[src/rtl/if_id_stage_pkg.sv]
// rtl/if_id_stage_pkg.sv - shared field positions, widths and counter helper for the IF/ID stage
package if_id_stage_pkg;

  localparam int INSTR_W = 32;
  localparam int CNT_W   = 32;
  localparam int REG_W   = 5;
  localparam int XZR     = 31;

  localparam int RT_LSB  = 0;
  localparam int RN_LSB  = 5;
  localparam int RM_LSB  = 16;

  localparam logic [CNT_W-1:0] CNT_MAX = '1;

  function automatic logic [CNT_W-1:0] sat_inc(input logic [CNT_W-1:0] v);
    return (v == CNT_MAX) ? v : v + CNT_W'(1);
  endfunction

endpackage

[src/rtl/if_id_stage_load_use_detect.sv]
// rtl/if_id_stage_load_use_detect.sv - load-use hazard between the load in EX and the instruction in ID
module load_use_detect
  import if_id_stage_pkg::*;
(
  input  logic [INSTR_W-1:0] instr_D,
  input  logic               valid_D,
  input  logic               memRead_E,
  input  logic [REG_W-1:0]   rd_E,
  output logic               hazard
);

  logic [REG_W-1:0] rn;
  logic [REG_W-1:0] rm;
  logic [REG_W-1:0] rt;
  logic             unused_bits;

  assign rn = instr_D[RN_LSB +: REG_W];
  assign rm = instr_D[RM_LSB +: REG_W];
  assign rt = instr_D[RT_LSB +: REG_W];

  // Opcode/shift bits never name a register; kept only so every input bit is consumed.
  assign unused_bits = ^{instr_D[31:21], instr_D[15:10]};

  // Rt is compared even for formats where it is a destination; a spurious stall is harmless.
  assign hazard = valid_D & memRead_E & (rd_E != REG_W'(XZR)) &
                  ((rd_E == rn) | (rd_E == rm) | (rd_E == rt));

endmodule

[src/rtl/if_id_stage.sv]
// rtl/if_id_stage.sv - IF/ID pipeline register with load-use stall, branch flush and event counters
module if_id_stage
  import if_id_stage_pkg::*;
#(
  parameter int size = 64
) (
  input  logic                clk,
  input  logic                reset,
  input  logic [size-1:0]     imem_addr_F,
  input  logic [INSTR_W-1:0]  imem_data_F,
  input  logic                flush_D,
  input  logic                memRead_E,
  input  logic [REG_W-1:0]    rd_E,
  output logic                enable_F,
  output logic [size-1:0]     pc_D,
  output logic [INSTR_W-1:0]  instr_D,
  output logic                valid_D,
  output logic                bubble_D,
  output logic [CNT_W-1:0]    stall_cnt,
  output logic [CNT_W-1:0]    flush_cnt
);

  logic hazard;
  logic stall;

  load_use_detect u_load_use_detect (
    .instr_D   (instr_D),
    .valid_D   (valid_D),
    .memRead_E (memRead_E),
    .rd_E      (rd_E),
    .hazard    (hazard)
  );

  // A taken branch squashes the dependent instruction, so there is nothing left to stall for.
  assign stall    = hazard & ~flush_D;
  assign enable_F = ~stall;
  assign bubble_D = stall | ~valid_D;

  always_ff @(posedge clk or negedge reset) begin
    if (!reset) begin
      pc_D      <= '0;
      instr_D   <= '0;
      valid_D   <= 1'b0;
      stall_cnt <= '0;
      flush_cnt <= '0;
    end else begin
      if (flush_D) begin
        pc_D    <= '0;
        instr_D <= '0;
        valid_D <= 1'b0;
      end else if (!stall) begin
        pc_D    <= imem_addr_F;
        instr_D <= imem_data_F;
        valid_D <= 1'b1;
      end
      if (stall) begin
        stall_cnt <= sat_inc(stall_cnt);
      end
      if (flush_D) begin
        flush_cnt <= sat_inc(flush_cnt);
      end
    end
  end

endmodule

[config.mk]
export PLATFORM = ihp-sg13g2
export DESIGN_NAME = if_id_stage
export DESIGN_NICKNAME = d
export VERILOG_FILES = /design/src/rtl/if_id_stage_pkg.sv /design/src/rtl/if_id_stage_load_use_detect.sv /design/src/rtl/if_id_stage.sv
export SDC_FILE = /design/constraint.sdc
export NUM_CORES = 1
export LEC_CHECK = 0
export CORE_MARGIN = 22
export CORE_UTILIZATION = 28
export CTS_CLUSTER_SIZE = 7
export DETAILED_ROUTE_END_ITERATION = 8
export DONT_BUFFER_PORTS = 1
export PLACE_DENSITY = 0.43
export RECOVER_POWER = 50
export SYNTH_ARGS = -nofsm -noshare
export SYNTH_HDL_FRONTEND = slang
export SYNTH_HIERARCHICAL = 1
export SYNTH_SLANG_ARGS = --single-unit
[constraint.sdc]
create_clock -name clk -period 1.6 [get_ports clk]
set_input_delay 0.08 -clock clk [delete_from_list [all_inputs] [get_ports clk]]
set_output_delay 0.08 -clock clk [all_outputs]
set_load 0.005 [all_outputs]
[ihp-sg13g2_excerpts/config.mk]
# Some lines of ihp-sg13g2/config.mk
# A value set with ?= is a default, which the design's own settings replace.
export DONT_USE_CELLS += \
sg13g2_lgcp_1 \
sg13g2_sighold \
sg13g2_slgcp_1 \
sg13g2_dfrbp_2
export IO_PLACER_V ?= Metal2
export IO_PLACER_H ?= Metal3
export CORE_MARGIN ?= 17.5
export PLACE_DENSITY ?= 0.65
export MIN_ROUTING_LAYER    ?= Metal2
export MAX_ROUTING_LAYER    ?= Metal5
[ihp-sg13g2_excerpts/tech.lef]
# Some lines of ihp-sg13g2/lef/sg13g2_tech.lef
LAYER Metal2
  TYPE ROUTING ;
  DIRECTION VERTICAL ;
  PITCH 0.48 ;
  WIDTH 0.20 ;
END Metal2
LAYER Metal3
  TYPE ROUTING ;
  DIRECTION HORIZONTAL ;
  PITCH 0.42 ;
  WIDTH 0.20 ;
END Metal3
LAYER Metal4
  TYPE ROUTING ;
  DIRECTION VERTICAL ;
  PITCH 0.48 ;
  WIDTH 0.20 ;
END Metal4
LAYER Metal5
  TYPE ROUTING ;
  DIRECTION HORIZONTAL ;
  PITCH 0.42 ;
  WIDTH 0.20 ;
END Metal5
# Some lines of ihp-sg13g2/lef/sg13g2_stdcell.lef
SITE CoreSite
  CLASS CORE ;
  SIZE 0.48 BY 3.78 ;
END CoreSite
[ihp-sg13g2_excerpts/setRC.tcl]
# Some lines of ihp-sg13g2/setRC.tcl
# kohm/um and pF/um, for estimates until the routed wires are extracted.
set_layer_rc -layer Metal2 -resistance 2.53519E-03 -capacitance 1.69121E-04
set_layer_rc -layer Metal3 -resistance 1.54329E-03 -capacitance 1.82832E-04
set_layer_rc -layer Metal4 -resistance 6.31424E-04 -capacitance 1.66454E-04
set_layer_rc -layer Metal5 -resistance 6.84051E-04 -capacitance 8.57431E-05
set_wire_rc -signal -resistance 2.07259E-03 -capacitance 1.73072E-04
set_wire_rc -clock -resistance 2.48603E-03 -capacitance 1.44812E-04
[ihp-sg13g2_excerpts/cells.lib]
/* Parts of the Liberty data used for synthesis and timing (excerpt, values as in the source).
   Cells: for some kinds of gate, the type with the most instances after synthesis of the first run.
   It also covers part of the worst setup path after layout of the first run. Delay tables are given
   for some arcs of that path, cut to the rows and columns near its slews and loads. Of an arc's
   conditions, only those that set its delay on the path are kept. The other tables are samples, cut
   to their first index points. Other cells, attributes and tables are omitted. */
/* ihp-sg13g2/lib/sg13g2_stdcell_typ_1p20V_25C.lib */
library (sg13g2_stdcell_typ_1p20V_25C) {
  delay_model : table_lookup;
  capacitive_load_unit (1,pf);
  leakage_power_unit : "1pW";
  time_unit : "1ns";
  voltage_unit : "1V";
  input_threshold_pct_fall : 50;
  input_threshold_pct_rise : 50;
  nom_temperature : 25;
  nom_voltage : 1.2;
  output_threshold_pct_fall : 50;
  output_threshold_pct_rise : 50;
  slew_lower_threshold_pct_fall : 20;
  slew_lower_threshold_pct_rise : 20;
  slew_upper_threshold_pct_fall : 80;
  slew_upper_threshold_pct_rise : 80;
  operating_conditions (sg13g2_stdcell_typ_1p20V_25C) {
    process : 1;
    temperature : 25;
    voltage : 1.2;
  }
  power_lut_template (POWER_7x7ds1) {
    variable_1 : input_transition_time;
    variable_2 : total_output_net_capacitance;
  }
  lu_table_template (TIMING_DELAY_7x7ds1) {
    variable_1 : input_net_transition;
    variable_2 : total_output_net_capacitance;
  }
  power_lut_template (passive_POWER_7x1ds1) {
    variable_1 : input_transition_time;
  }
  cell (sg13g2_a21oi_1) {
    area : 9.072;
    cell_leakage_power : 114.477;
    pin (Y) {
      direction : "output";
      function : "!((A1*A2)+B1)";
      internal_power () {
        related_pin : "B1";
        rise_power (POWER_7x7ds1) {
          index_1 ("0.0186, 0.0966");
          index_2 ("0.001, 0.0234, 0.039");
          values ( \
            "0.00220478, 0.00264468, 0.0026041", \
            "0.00214634, 0.00240001, 0.00244723" \
          );
        }
      }
    }
    pin (A1) {
      direction : "input";
      capacitance : 0.00301392;
    }
    pin (A2) {
      direction : "input";
      capacitance : 0.00304949;
    }
    pin (B1) {
      direction : "input";
      capacitance : 0.00287829;
    }
  }
  cell (sg13g2_a221oi_1) {
    area : 14.5152;
    pin (Y) {
      direction : "output";
      function : "!((A1*A2)+(B1*B2)+C1)";
      timing () {
        related_pin : "A1";
        timing_sense : negative_unate;
        timing_type : combinational;
        when : "(A2 * B1 * !B2 * !C1)";
        cell_rise (TIMING_DELAY_7x7ds1) {
          index_1 ("0.0186, 0.0966");
          index_2 ("0.001, 0.0234, 0.039");
          values ( \
            "0.10679, 0.30735, 0.444921", \
            "0.135137, 0.3378, 0.475713" \
          );
        }
      }
    }
    pin (A1) {
      direction : "input";
      capacitance : 0.00296655;
    }
    pin (A2) {
      direction : "input";
      capacitance : 0.00300247;
    }
    pin (B1) {
      direction : "input";
      capacitance : 0.00292453;
    }
    pin (B2) {
      direction : "input";
      capacitance : 0.00302059;
    }
    pin (C1) {
      direction : "input";
      capacitance : 0.0028559;
    }
  }
  cell (sg13g2_dfrbpq_1) {
    area : 48.9888;
    cell_leakage_power : 510.516;
    pin (Q) {
      direction : "output";
      function : "IQ";
    }
    pin (CLK) {
      direction : "input";
      capacitance : 0.00276968;
      internal_power () {
        rise_power (passive_POWER_7x1ds1) {
          index_1 ("0.0186, 0.0966");
          values ( \
            "0.0110468, 0.0106605" \
          );
        }
      }
    }
    pin (D) {
      direction : "input";
      capacitance : 0.00141962;
    }
    pin (RESET_B) {
      direction : "input";
      capacitance : 0.00508666;
    }
    ff (IQ,IQN) {
      clear : "RESET_B'";
      clocked_on : "CLK";
      next_state : "D";
    }
  }
  cell (sg13g2_dfrbpq_2) {
    area : 50.8032;
    pin (Q) {
      direction : "output";
      function : "IQ";
      timing () {
        related_pin : "CLK";
        timing_sense : non_unate;
        timing_type : rising_edge;
        cell_fall (TIMING_DELAY_7x7ds1) {
          index_1 ("0.0186, 0.0966, 0.174");
          index_2 ("0.001, 0.0468");
          values ( \
            "0.166796, 0.229169", \
            "0.204373, 0.266674", \
            "0.229688, 0.291984" \
          );
        }
      }
    }
    pin (CLK) {
      direction : "input";
      capacitance : 0.00277906;
    }
    pin (D) {
      direction : "input";
      capacitance : 0.00142328;
    }
    pin (RESET_B) {
      direction : "input";
      capacitance : 0.00513072;
    }
    ff (IQ,IQN) {
      clear : "RESET_B'";
      clocked_on : "CLK";
      next_state : "D";
    }
  }
  cell (sg13g2_nand2_1) {
    area : 7.2576;
    cell_leakage_power : 81.2456;
    pin (Y) {
      direction : "output";
      function : "!(A*B)";
    }
    pin (A) {
      direction : "input";
      capacitance : 0.00288593;
    }
    pin (B) {
      direction : "input";
      capacitance : 0.00297812;
    }
  }
  cell (sg13g2_nand4_1) {
    area : 10.8864;
    pin (Y) {
      direction : "output";
      function : "!(A*B*C*D)";
      timing () {
        related_pin : "A";
        timing_sense : negative_unate;
        timing_type : combinational;
        cell_fall (TIMING_DELAY_7x7ds1) {
          index_1 ("0.0186, 0.0966, 0.174");
          index_2 ("0.001, 0.0234, 0.039");
          values ( \
            "0.0571422, 0.23621, 0.358715", \
            "0.0832838, 0.269501, 0.392465", \
            "0.101703, 0.302745, 0.426483" \
          );
        }
      }
    }
    pin (A) {
      direction : "input";
      capacitance : 0.00287103;
    }
    pin (B) {
      direction : "input";
      capacitance : 0.00301034;
    }
    pin (C) {
      direction : "input";
      capacitance : 0.00302907;
    }
    pin (D) {
      direction : "input";
      capacitance : 0.00299934;
    }
  }
  cell (sg13g2_nor3_2) {
    area : 16.3296;
    pin (Y) {
      direction : "output";
      function : "!(A+B+C)";
      timing () {
        related_pin : "C";
        timing_sense : negative_unate;
        timing_type : combinational;
        cell_rise (TIMING_DELAY_7x7ds1) {
          index_1 ("0.0186, 0.0966, 0.174");
          index_2 ("0.001, 0.0468");
          values ( \
            "0.0462979, 0.253526", \
            "0.0695274, 0.282839", \
            "0.0837911, 0.313448" \
          );
        }
      }
    }
    pin (A) {
      direction : "input";
      capacitance : 0.00575969;
    }
    pin (B) {
      direction : "input";
      capacitance : 0.0057518;
    }
    pin (C) {
      direction : "input";
      capacitance : 0.00557185;
    }
  }
}
After elaboration in Yosys (flattened, before gate mapping)
Cells that the tools add are included.

word-level totals
  RAM bits = 0
  logic and storage cells = 34
  bits in read-only memories = 0
  register bits after elaboration = 161
  memories kept = 0
  output and inout port bits = 163
  latch bits = 0

operators by class
  multiply operators = 0
  reductions and logical operators = 2
  eq/ne operators = 7
  multiplexer cells = 6
  bitwise gates (word level) = 12
  divide/modulo/power cells = 0
  shift operators = 0
  magnitude comparators = 0
  add/sub/neg operators = 2

operators with widths
  kind                     count
  $mux W64                 2
  $add A32 B1 Y32 const B  2
  $eq A32 B32 Y1 const B   2
  $mux W32                 2
  $eq A5 B5 Y1             3
  $ne A5 B5 Y1 const B     1
  $not A1 Y1               5
  $and A1 B1 Y1            4
  $reduce_and A2 Y1        2
  $or A1 B1 Y1             3
  $mux W1                  2
  $ne A2 B2 Y1 const B     1

Longest topological paths before layout
Gate-level depths: netlist of the first run.

  word-level depth = 7
  depth in mapped cells = 13
  gate-level depth less buffers = 10

Cells and area by module
The synthesis of the first run kept the hierarchy.

by module, submodules not included
  module           instances  seq. area each (µm²)  cells each  area each (µm²)
  if_id_stage      1          7887.2                725         13190.6
  load_use_detect  1          0.0                   25          322.9

Worst setup path before layout of the first run
Ideal clock, no wire load.

  kind = reg2reg
  start point = reg instr_D[0]
  end point = reg stall_cnt[24]
  arrival time = 1.657 ns
  cell stages (with the launch flop) = 14
  path slack = -0.180 ns
  path through = dfrbpq_1 -> xor2_1 -> nor3_1 -> a22oi_1 -> a221oi_1 -> buf_8 -> nor2b_2 -> inv_4 -> nor3_2 -> and2_1 -> buf_4 -> buf_8 -> nand4_1 -> xnor2_1

between the ends
  cells in the longest elaborated chain, start to end = 5

RTL lines
  what                                RTL line                           source
  start, declared                     if_id_stage.sv:16                  output logic [INSTR_W-1:0] instr_D,
  start signal, assigned              if_id_stage.sv:53                  instr_D <= imem_data_F;
  $eq A5 B5 Y1                        if_id_stage_load_use_detect.sv:26  ((rd_E == rn) | (rd_E == rm) | (rd_E == rt));
  $or A1 B1 Y1                        if_id_stage_load_use_detect.sv:26
  $and A1 B1 Y1                       if_id_stage_load_use_detect.sv:25  assign hazard = valid_D & memRead_E & (rd_E != REG_W'(XZR)) &
  via hazard                          if_id_stage.sv:23                  logic hazard;
  $and A1 B1 Y1                       if_id_stage.sv:35                  assign stall = hazard & ~flush_D;
  $reduce_and A2 Y1 (no source line)  -
  end signal, assigned                if_id_stage.sv:57                  stall_cnt <= sat_inc(stall_cnt);
  end, declared                       if_id_stage.sv:19                  output logic [CNT_W-1:0] stall_cnt,

The timed path passes the listed nets, and every way through them passes these cells.
A chain may end at the register's enable or synchronous reset.

Final worst setup path of the first run
Same ends and word-level chain as after synthesis.

The excerpt's cells in the synthesized netlist of the first run
instances and area
  cell type                      count  area of all instances (µm²)
  dfrbpq_1                       161    7887.2
  a21oi_1                        122    1106.8
  nand2_1                        115    834.6
  nand4_1                        22     239.5
  nor3_2                         3      49.0
  a221oi_1                       1      14.5
  types not in the excerpt (25)  326    3381.9
  total                          750    13513.5

Worst setup path after layout of the first run, arc by arc
Extracted parasitics: loads include the wires, and delays are computed at the effective capacitance, not at the whole load.

start of the path
  kind = reg2reg
  launch clock arrival = 0.3708 ns

arcs
  cell type  timing arc  edge in and out  wire delay to the input (ns)  slew at the input (ns)  fanout  output load (pF)  cell delay (ns)
  dfrbpq_2   CLK->Q      rise->fall       0.0000                        0.0262                  2       0.0096            0.1822
  xor2_1     B->X        fall->fall       0.0001                        0.0286                  1       0.0080            0.1041
  nor3_2     A->Y        fall->rise       0.0001                        0.0662                  1       0.0066            0.1101
  a22oi_1    A1->Y       rise->fall       0.0001                        0.0825                  1       0.0056            0.0916
  a221oi_1   A1->Y       fall->rise       0.0000                        0.0665                  1       0.0048            0.1581
  buf_2      A->X        rise->rise       0.0001                        0.1269                  2       0.0113            0.1190
  nor2b_2    B_N->Y      rise->rise       0.0002                        0.0379                  2       0.0242            0.1563
  inv_4      A->Y        rise->fall       0.0009                        0.1226                  2       0.0105            0.0443
  nor3_2     C->Y        fall->rise       0.0001                        0.0302                  3       0.0181            0.1274
  and2_2     A->X        rise->rise       0.0003                        0.1522                  4       0.0230            0.1754
  buf_2      A->X        rise->rise       0.0003                        0.0655                  4       0.0182            0.1051
  nand4_1    A->Y        rise->fall       0.0002                        0.0484                  1       0.0096            0.1368
  xnor2_1    B->Y        fall->fall       0.0001                        0.1416                  1       0.0055            0.1348

end of the path
  arrival time = 2.0184 ns
  required time = 1.8449 ns
  path slack = -0.1734 ns

==> flow_summary.json, run 1 <==
{
  "status": "finished, violations left",
  "violations": "hold timing, fanout limit, setup timing",
  "nNetsFinal": 1093,
  "ys_top_cells_by_count": "dfrbpq_1 (161), a21oi_1 (122), nand2_1 (115), nand2b_1 (98), buf_1 (36)",
  "clk_pin_slew_ns": 0.03,
  "ff2ff_path_depth": 12,
  "synth_area_per_cell_um2": 18.02,
  "dieArea_um2": 69530,
  "cts_tree": "done",
  "synth_area_leaders": "dfrbpq_1 (58%), a21oi_1 (8.2%), nand2b_1 (6.6%)",
  "busiest_layer": "Metal2",
  "relSlewSlack_pct": 87.06,
  "clkPwrFrac_pct": 40.4,
  "cts_sinks": 161,
  "hp-class": "input pin to asynchronous set/reset pin",
  "area_growth_pct": 29.89,
  "leakagePower_nw": 1988,
  "root_buffer": "buf_8",
  "layout-drive-gt1-share_pct": 12.63,
  "grt_pass1_wl_um": 51310,
  "syn_nets": 855,
  "synth.distinct_cells": 31,
  "io_buffers": 0,
  "drc": 0,
  "grt_setup_unrepaired": "yes",
  "tap_cells": 0,
  "required_ns": 1.84,
  "cts_buffer_depth": 3,
  "finalWirelength_um": 36580,
  "rows": 57,
  "grt_remaining_overflow": 0,
  "power_frac_comb_pct": 5.8,
  "fill_cells": 2923,
  "power_density_nw_per_um2": 621.9,
  "syn-instance-count": 750,
  "drtPass1Iterations": 4,
  "vias": 6218,
  "syn_area_um2": 13510,
  "dp_hpwl_um": 25340,
  "fmax_ghz": 0.5639,
  "worst_pin_slew_ns": 0.3244,
  "design_area_um2": 17550,
  "finalSetupViolCount": 30,
  "peakVddDrop_uv": 11280,
  "grt.metal2_usage_pct": 16.21,
  "drtIter0Drc": 233,
  "r2r_end": "stall_cnt[24]",
  "switchingPower_mw": 1.870,
  "cts_made_buffers": 49,
  "grtUsagemetal4_pct": 0.05007,
  "drv_fanout": 1,
  "yosysTopAreaCell": "dfrbpq_1",
  "yosys_warnings": 4,
  "crit_type": "flop to flop",
  "hold_viol": 97,
  "post-route-min-period_ns": 1.773,
  "die_h_um": 263.7,
  "slew_viol_final": 0,
  "cp-start-kind": "flop",
  "clk_latency_ns": 0.37,
  "grt_pass1_vias": 6410,
  "gr-usage-all-layers_pct": 6.568,
  "p_int_mw": 9.044,
  "core_um2": 47260,
  "ant_nets": 0,
  "yosysSeqAreaShare_pct": 58.37,
  "cp.arrival_ns": 2.02,
  "whs_ns": -0.1286,
  "grt_max_degree": 107,
  "timing.rr.start": "instr_D[0]",
  "synth_flop_cell": "dfrbpq_1",
  "finalCritPeriodShare_pct": 110.8,
  "postLayoutSetupSlackWorst_ns": -0.1734,
  "cp-end-kind": "flop",
  "vias_per_cell": 6.281,
  "die_x_um": 263.7,
  "synth_top_area_share_pct": 58.37,
  "cp-startpoint": "instr_D[0]",
  "metal3_usage_pct": 10.60,
  "fin_skew_ns": 0.01132,
  "r2r_setup_slack_ns": -0.17,
  "antenna_found_initial": 0,
  "routedWlPerCell_um": 36.95,
  "gp_congestion": 0.5620,
  "power.total_mw": 10.92,
  "cp-endpoint": "stall_cnt[24]",
  "antenna_cells": 0,
  "crit_fanout": 4,
  "pin_count": 268,
  "maxCapViolations": 0,
  "synth_seq_cells": 161,
  "seqPwrFrac_pct": 53.8,
  "yosysMostFrequentCell": "dfrbpq_1",
  "swShare_pct": 17.13,
  "htreeDepth": 5,
  "dpl-instance-area_um2": 13810,
  "initial_core_util_pct": 28.59
}
[timing repair]
action,CTS,global route
pin swaps,9,9
setup buffers,6,3
endpoints found under the hold margin,128,2
endpoints found under the setup margin,80,119
resized for setup,19,47
hold buffers,105,2
[cell families after synthesis]
family                    count (synthesis)  synth area share, %
DFF                                     161                58.37
xor gates and xnor gates                 45                4.834
buffers and inverters                    55                3.491
AOI/OAI and AO/OA                       133                9.102
and+or+nand+nor                         348                23.13
muxes                                     8                1.074
[final cells by class]
class	count	area, µm²	area share [%]
inverters	10	59.88	0.3411
multi-input cells	534	5249	29.90
repair buffers	232	2820	16.06
flip-flops and latches	161	7893	44.97
clock inverters	1	5.443	0.03101
clock buffers	52	1526	8.693
[placed cells by master, fill, tap and decap left out, types with 15 or more instances in the layout]
cell type	n
dfrbpq_1	158
a21oi_1	114
nand2_1	113
dlygate4sd3_1	107
nand2b_1	98
buf_1	85
buf_8	36
buf_2	32
nand3_1	25
nor2_1	25
xnor2_1	25
nand4_1	22
xor2_1	20
buf_16	16
and4_1	15
[power groups by stage]
| stage | Sequential (mW) | Clock [mW] | Combinational, mW |
|---|---|---|---|
| after detailed placement | 5.93 | 0 | 0.374 |
| final | 5.88 | 4.41 | 0.630 |
| after global routing | 5.90 | 4.69 | 0.691 |
| after CTS | 5.88 | 4.50 | 0.629 |
| after global placement | 5.92 | 0 | 0.361 |
| after floorplan | 5.88 | 0 | 0.243 |
[state kept, by name, summed over array words and instances, names as in the netlist]
register,count
stall_cnt,32
flush_cnt,32
instr_D,32
valid_D,1
pc_D,64
[metrics by stage]
| stage | setup TNS [ns] | utilization [%] | worst slack [ns] | cells | hold slack [ns] |
|---|---|---|---|---|---|
| after CTS | -23.23 | 36.35 | -0.2390 | 960 | 0.01597 |
| after global placement | -3.884 | 29.23 | -0.1823 | 796 | 0.1781 |
| after detailed placement | -4.547 | 29.23 | -0.2539 | 796 | 0.1775 |
| after floorplan | -1.766 | - | -0.1426 | 750 | 0.1770 |
| after global routing | -7.577 | 37.14 | -0.3132 | 990 | 0.008117 |
| final | -2.648 | 37.14 | -0.1734 | 990 | -0.1286 |
[per-layer routing]
metal | vias up | routed length (µm)
Metal5 | - | 0
Metal2 | 2997 | 19760
Metal3 | 67 | 16480
Metal4 | 0 | 333
Metal1 | 3154 | -
[worst min path at each step]
| stage | from | to | slack (ns) | depth (start not counted) |
|---|---|---|---|---|
| after CTS | reset | pc_D[33] | 0.02 | 0 |
| final | reset | stall_cnt[2] | -0.13 | 0 |
| after floorplan | reset | flush_cnt[0] | 0.18 | 0 |
| after global placement | flush_D | pc_D[40] | 0.18 | 1 |
| after detailed placement | flush_D | pc_D[63] | 0.18 | 1 |
| after global routing | reset | stall_cnt[2] | 0.008 | 0 |
[critical path: stages, from the launching register on]
cell and delay, ns:
dfrbpq_2 0.18, xor2_1 0.10, nor3_2 0.11, a22oi_1 0.09
a221oi_1 0.16, buf_2 0.12, nor2b_2 0.16, inv_4 0.04
nor3_2 0.13, and2_2 0.18, buf_2 0.11, nand4_1 0.14
xnor2_1 0.13
No activity file was read; power rests on OpenSTA's default activity.
==> inputs of run 2 (changes only) <==
GPL_TIMING_DRIVEN = 0   (was unset)
==> run 2 against run 1 <==
Net effect: the flow still finishes with violations (hold timing, fanout limit, setup timing); clock skew is 0.0045 ns lower; final cell count is the same; via count increased by 1.6%; critical path depth rose by 2; worst hold slack worse by 0.0054 ns; sequential cell count unchanged; utilization rose by 2.7 points; critical endpoint is now stall_cnt[22]; highest routed layer unchanged.
==> flow_summary.json, run 2 (synthesized netlist as in run 1, its figures left out) <==
{
  "dp_hpwl_um": 28070,
  "gr-usage-all-layers_pct": 7.248,
  "power_frac_comb_pct": 5.8,
  "cp-start-kind": "flop",
  "cts_sinks": 161,
  "status": "finished, violations left",
  "pin_count": 268,
  "die_h_um": 263.7,
  "clk_latency_ns": 0.37,
  "cts_tree": "done",
  "io_buffers": 0,
  "relSlewSlack_pct": 81.99,
  "core_um2": 47260,
  "ant_nets": 0,
  "maxCapViolations": 0,
  "seqPwrFrac_pct": 54.1,
  "antenna_found_initial": 0,
  "required_ns": 1.84,
  "leakagePower_nw": 1945,
  "drtPass1Iterations": 4,
  "hold_viol": 85,
  "dp_cells": 786,
  "final_common_cell": "dfrbpq_1",
  "clkPwrFrac_pct": 40.1,
  "worst_pin_slew_ns": 0.4515,
  "grt_setup_unrepaired": "yes",
  "r2r_end": "stall_cnt[22]",
  "cts_made_buffers": 49,
  "r2r_setup_slack_ns": -0.49,
  "gp_congestion": 0.5599,
  "setup-tns-final_ns": -51.66,
  "fin_skew_ns": 0.006816,
  "nNetsFinal": 1093,
  "cts_buffer_depth": 3,
  "finalSetupViolCount": 130,
  "timing.rr.start": "instr_D[2]",
  "rows": 57,
  "post-route-min-period_ns": 2.094,
  "swShare_pct": 17.16,
  "drv_fanout": 1,
  "fill_cells": 2863,
  "grt_remaining_overflow": 0,
  "cp-end-kind": "flop",
  "fmax_ghz": 0.4776,
  "grt_pass1_wl_um": 55000,
  "final_cell_mix": "dfrbpq_1 (152), dlygate4sd3_1 (105), nand2_1 (99)",
  "grt_max_degree": 92,
  "instances_no_fill": 990,
  "finalCritPeriodShare_pct": 130.9,
  "grt_pass1_vias": 6481,
  "top_register": "pc_D",
  "antenna_cells": 0,
  "crit_type": "flop to flop",
  "cp-startpoint": "instr_D[2]",
  "htreeDepth": 5,
  "slew_viol_final": 0,
  "crit_fanout": 4,
  "finalWirelength_um": 40140,
  "routedWlPerCell_um": 40.55,
  "peakVddDrop_uv": 10490,
  "switchingPower_mw": 1.884,
  "dieArea_um2": 69530,
  "vias_per_cell": 6.382,
  "postLayoutSetupSlackWorst_ns": -0.4939,
  "drtIter0Drc": 248,
  "largest_reg_flops": 64,
  "power_density_nw_per_um2": 582.2,
  "root_buffer": "buf_8",
  "hp-class": "input pin to asynchronous set/reset pin",
  "initial_core_util_pct": 28.59,
  "ff2ff_path_depth": 14,
  "die_x_um": 263.7,
  "tap_cells": 0,
  "multi_input_area_um2": 5387,
  "vias": 6318,
  "whs_ns": -0.1340,
  "violations": "hold timing, fanout limit, setup timing",
  "layout-drive-gt1-share_pct": 18.79,
  "cp.arrival_ns": 2.34,
  "p_int_mw": 9.090,
  "area_growth_pct": 39.50,
  "drc": 0,
  "regArea_um2": 7904,
  "clk_pin_slew_ns": 0.03
}
-- run 2: final cells by class --
| class | count | share of cell area [%] |
|---|---|---|
| Buffer | 45 | 4.581 |
| Clock buffer | 52 | 8.094 |
| Clock inverter | 1 | 0.02887 |
| Inverter | 10 | 0.3176 |
| Multi-Input combinational cell | 534 | 28.58 |
| Sequential cell | 161 | 41.92 |
| Timing Repair Buffer | 187 | 16.48 |
-- run 2: power by group through the flow --
stage	Combinational, mW	Sequential [mW]	Clock [mW]
after floorplan	0.243	5.88	0
after detailed placement	0.323	5.98	0
after CTS	0.586	5.95	4.52
after global placement	0.303	5.99	0
final	0.636	5.93	4.41
after global routing	0.696	5.96	4.68
-- run 2: stage by stage --
step	util [%]	setup WS, ns	instance area, µm²	power, mW
2_1_floorplan	-	-0.1426	13550	6.122
3_3_place_gp	28.68	-0.6310	13550	6.288
3_5_place_dp	29.23	-0.8236	13810	6.306
4_1_cts	38.37	-0.5903	18130	11.05
5_1_grt	39.89	-0.6229	18850	11.34
6_report	39.89	-0.4939	18850	10.98
-- run 2: critical path: stages (launching register included) --
cell	delay, ns
dfrbpq_2	0.20
xor2_1	0.11
nor3_1	0.12
a22oi_1	0.11
a221oi_1	0.30
buf_8	0.15
nor2b_2	0.15
inv_4	0.06
nor3_2	0.12
buf_8	0.11
and2_1	0.09
buf_8	0.08
buf_1	0.09
nand4_1	0.14
xnor2_1	0.12
-- run 2: per-layer routing --
layer / track usage (%) / wire length [µm] / up-vias
Metal5: 0 / 0 / -
Metal4: 0 / 516 / 0
Metal3: 11.78 / 18170 / 65
Metal1: - / - / 3165
Metal2: 17.84 / 21450 / 3088
-- run 2: worst max path at each step --
| stage | endpoint | cells after the start |
|---|---|---|
| finish | stall_cnt[22] | 14 |
| global placement | stall_cnt[24] | 13 |
| floorplan | stall_cnt[24] | 13 |
| CTS | stall_cnt[18] | 15 |
| global route | stall_cnt[21] | 15 |
| detailed placement | stall_cnt[24] | 15 |
-- run 2: repair_timing --
action | CTS | global route
hold buffers | 101 | 4
endpoints found under the setup margin | 128 | 141
endpoints found under the hold margin | 165 | 3
pin swaps | 12 | 12
setup buffers | 21 | 17
cloned | 0 | 0
gates resized for setup | 140 | 70
==> inputs of run 3 (changes only) <==
SYNTH_HIERARCHICAL = unset   (was 1)
TNS_END_PERCENT = 1   (was unset)
==> run 3 against run 2 <==
Net effect: via count is 6.3% lower; critical path type is now flop to output port; largest power group unchanged; the run ends with hold timing, fanout limit unresolved; largest cell class unchanged; final cell count fell by 6.1%; clock power decreased by 1%; sequential share of layout area increased by 5.1 points.
==> flow_summary.json, run 3 <==
{
  "yosysMostFrequentCell": "nand2_1",
  "gr-usage-all-layers_pct": 7.090,
  "syn-instance-count": 740,
  "root_buffer": "buf_8",
  "core_um2": 46750,
  "r2r_setup_slack_ns": 0.10,
  "antenna_cells": 0,
  "wl_metal4_um": 739,
  "design_area_um2": 16860,
  "regArea_um2": 7920,
  "nNetsFinal": 1036,
  "finalWirelength_um": 36590,
  "wl_metal2_um": 18870,
  "synthMuxAreaShare_pct": 0.2745,
  "finalSetupViolCount": 0,
  "tap_cells": 0,
  "synth.distinct_cells": 31,
  "synth_top_area_share_pct": 59.66,
  "crit_type": "flop to output port",
  "post-route-min-period_ns": 1.529,
  "area_growth_pct": 27.50,
  "fin_skew_ns": 0.005897,
  "yosys_warnings": 1,
  "violations": "hold timing, fanout limit",
  "dp_hpwl_um": 27270,
  "grt_remaining_overflow": 0,
  "cp-end-kind": "output port",
  "timing.rr.start": "instr_D[0]",
  "drtPass1Iterations": 4,
  "ff2ff_path_depth": 10,
  "status": "finished, violations left",
  "relSlewSlack_pct": 86.17,
  "dp_cells": 776,
  "final_cell_mix": "nand2_1 (215), dfrbpq_1 (143), o21ai_1 (99), dlygate4sd3_1 (99), buf_2 (44)",
  "synth-compound-area-share_pct": 8.207,
  "r2r_end": "stall_cnt[22]",
  "yosysTopAreaCell": "dfrbpq_1",
  "yosysSeqAreaShare_pct": 59.66,
  "drv_fanout": 1,
  "instances_no_fill": 930,
  "grt_setup_unrepaired": "yes",
  "fmax_ghz": 0.6541,
  "drc": 0,
  "cts_made_buffers": 49,
  "drtIter0Drc": 267,
  "fill_cells": 2912,
  "htreeDepth": 5,
  "io_buffers": 0,
  "required_ns": 1.52,
  "cp-startpoint": "instr_D[17]",
  "crit_fanout": 8,
  "synth_flop_cell": "dfrbpq_1",
  "die_h_um": 261.3,
  "dieArea_um2": 68270,
  "initial_core_util_pct": 28.28,
  "synth_area_per_cell_um2": 17.86,
  "final_common_cell": "nand2_1",
  "gp_congestion": 0.5835,
  "vias_per_cell": 6.366,
  "postLayoutCoreUtil_pct": 36.06,
  "synth_seq_cells": 161,
  "cp-start-kind": "flop",
  "clk_pin_slew_ns": 0.03,
  "power_density_nw_per_um2": 640.3,
  "top_register": "pc_D",
  "synth-xor-area-share_pct": 7.027,
  "rows": 57,
  "die_x_um": 261.3,
  "finalCritPeriodShare_pct": 95.55,
  "grt_pass1_vias": 6364,
  "pin_count": 268,
  "cp.arrival_ns": 1.45,
  "yosys.area_share.simple_pct": 21.44,
  "layout-drive-gt1-share_pct": 14.95,
  "hold_viol": 156,
  "antenna_found_initial": 0,
  "leakagePower_nw": 1989,
  "worst_pin_slew_ns": 0.3468,
  "hp-class": "input pin to asynchronous set/reset pin",
  "dpl-instance-area_um2": 13480,
  "wl_metal3_um": 16980,
  "routedWlPerCell_um": 39.34,
  "syn_nets": 845,
  "cts_sinks": 161,
  "cts_tree": "done",
  "synth_area_leaders": "dfrbpq_1 (60%), nand2_1 (12%), o21ai_1 (6.8%)",
  "ant_nets": 0,
  "clk_latency_ns": 0.37,
  "maxCapViolations": 0,
  "largest_reg_flops": 64,
  "grt_max_degree": 162,
  "whs_ns": -0.1531,
  "synth_comb_area_leader": "simple AND/OR/NAND/NOR gates",
  "vias": 5920,
  "multi_input_area_um2": 4926,
  "slew_viol_final": 0,
  "ys_top_cells_by_count": "nand2_1 (217), dfrbpq_1 (161), o21ai_1 (99), xnor2_1 (40), buf_2 (28)",
  "peakVddDrop_uv": 9706,
  "grt_pass1_wl_um": 53190,
  "syn_area_um2": 13220,
  "cts_buffer_depth": 3
}
==> run 3: worst max-delay path by stage <==
| stage | depth (start not counted) | slack (ns) | end |
|---|---|---|---|
| 2_1_floorplan | 9 | 0.24 | stall_cnt[29] |
| 3_3_place_gp | 9 | -0.09 | pc_D[23] |
| 6_report | 9 | 0.07 | bubble_D |
| 5_1_grt | 9 | -0.09 | bubble_D |
| 3_5_place_dp | 11 | -0.57 | pc_D[23] |
| 4_1_cts | 9 | -0.04 | bubble_D |
==> run 3: final cells by class <==
cell class | count | area share [%]
Clock buffer | 49 | 8.924
Multi-Input combinational cell | 524 | 29.22
Clock inverter | 1 | 0.03229
Timing Repair Buffer | 141 | 12.19
Sequential cell | 161 | 46.99
Inverter | 11 | 0.3660
Buffer | 43 | 2.282
==> run 3: cell families after synthesis <==
| group | count (synthesis) |
|---|---|
| AOI/OAI and AO/OA | 117 |
| xor gates and xnor gates | 64 |
| and+or+nand+nor | 341 |
| buffers and inverters | 55 |
| DFF | 161 |
| muxes | 2 |
==> run 3: metrics by stage <==
stage	TNS, ns	total power, mW	setup WS, ns
floorplan	0	6.119	0.2363
global placement	-3.484	6.291	-0.08612
detailed placement	-44.48	6.307	-0.5705
CTS	-0.04008	10.87	-0.04008
global route	-0.3850	11.16	-0.09044
finish	0	10.79	0.07123
==> run 3: layer usage <==
metal	part of all wire [%]	GRT usage [%]
Metal3	46	11.86
Metal2	52	16.88
Metal5	0	0
Metal4	2.0	0.1333
==> run 3: repair_timing <==
action,4_1_cts,5_1_grt
endpoints found under the hold margin,171,4
endpoints found under the setup margin,119,132
pin swaps,3,7
cloned,0,0
setup buffers,4,2
resized for setup,38,28
hold buffers,97,2
==> run 3: worst max-delay path, stage by stage, from the launching register on <==
cell	delay, ns
dfrbpq_2	0.20
xor2_1	0.10
nor3_1	0.12
nand3_1	0.12
a21oi_1	0.10
buf_1	0.11
buf_2	0.11
buf_8	0.09
inv_2	0.05
nand2_2	0.07
==> run 3: report_power, final <==
| group | switching, mW | total (mW) | internal [mW] |
|---|---|---|---|
| Sequential | 0.225 | 5.98 | 5.76 |
| Clock | 1.38 | 4.35 | 2.97 |
| Combinational | 0.198 | 0.463 | 0.265 |
| Total | 1.81 | 10.8 | 8.99 |
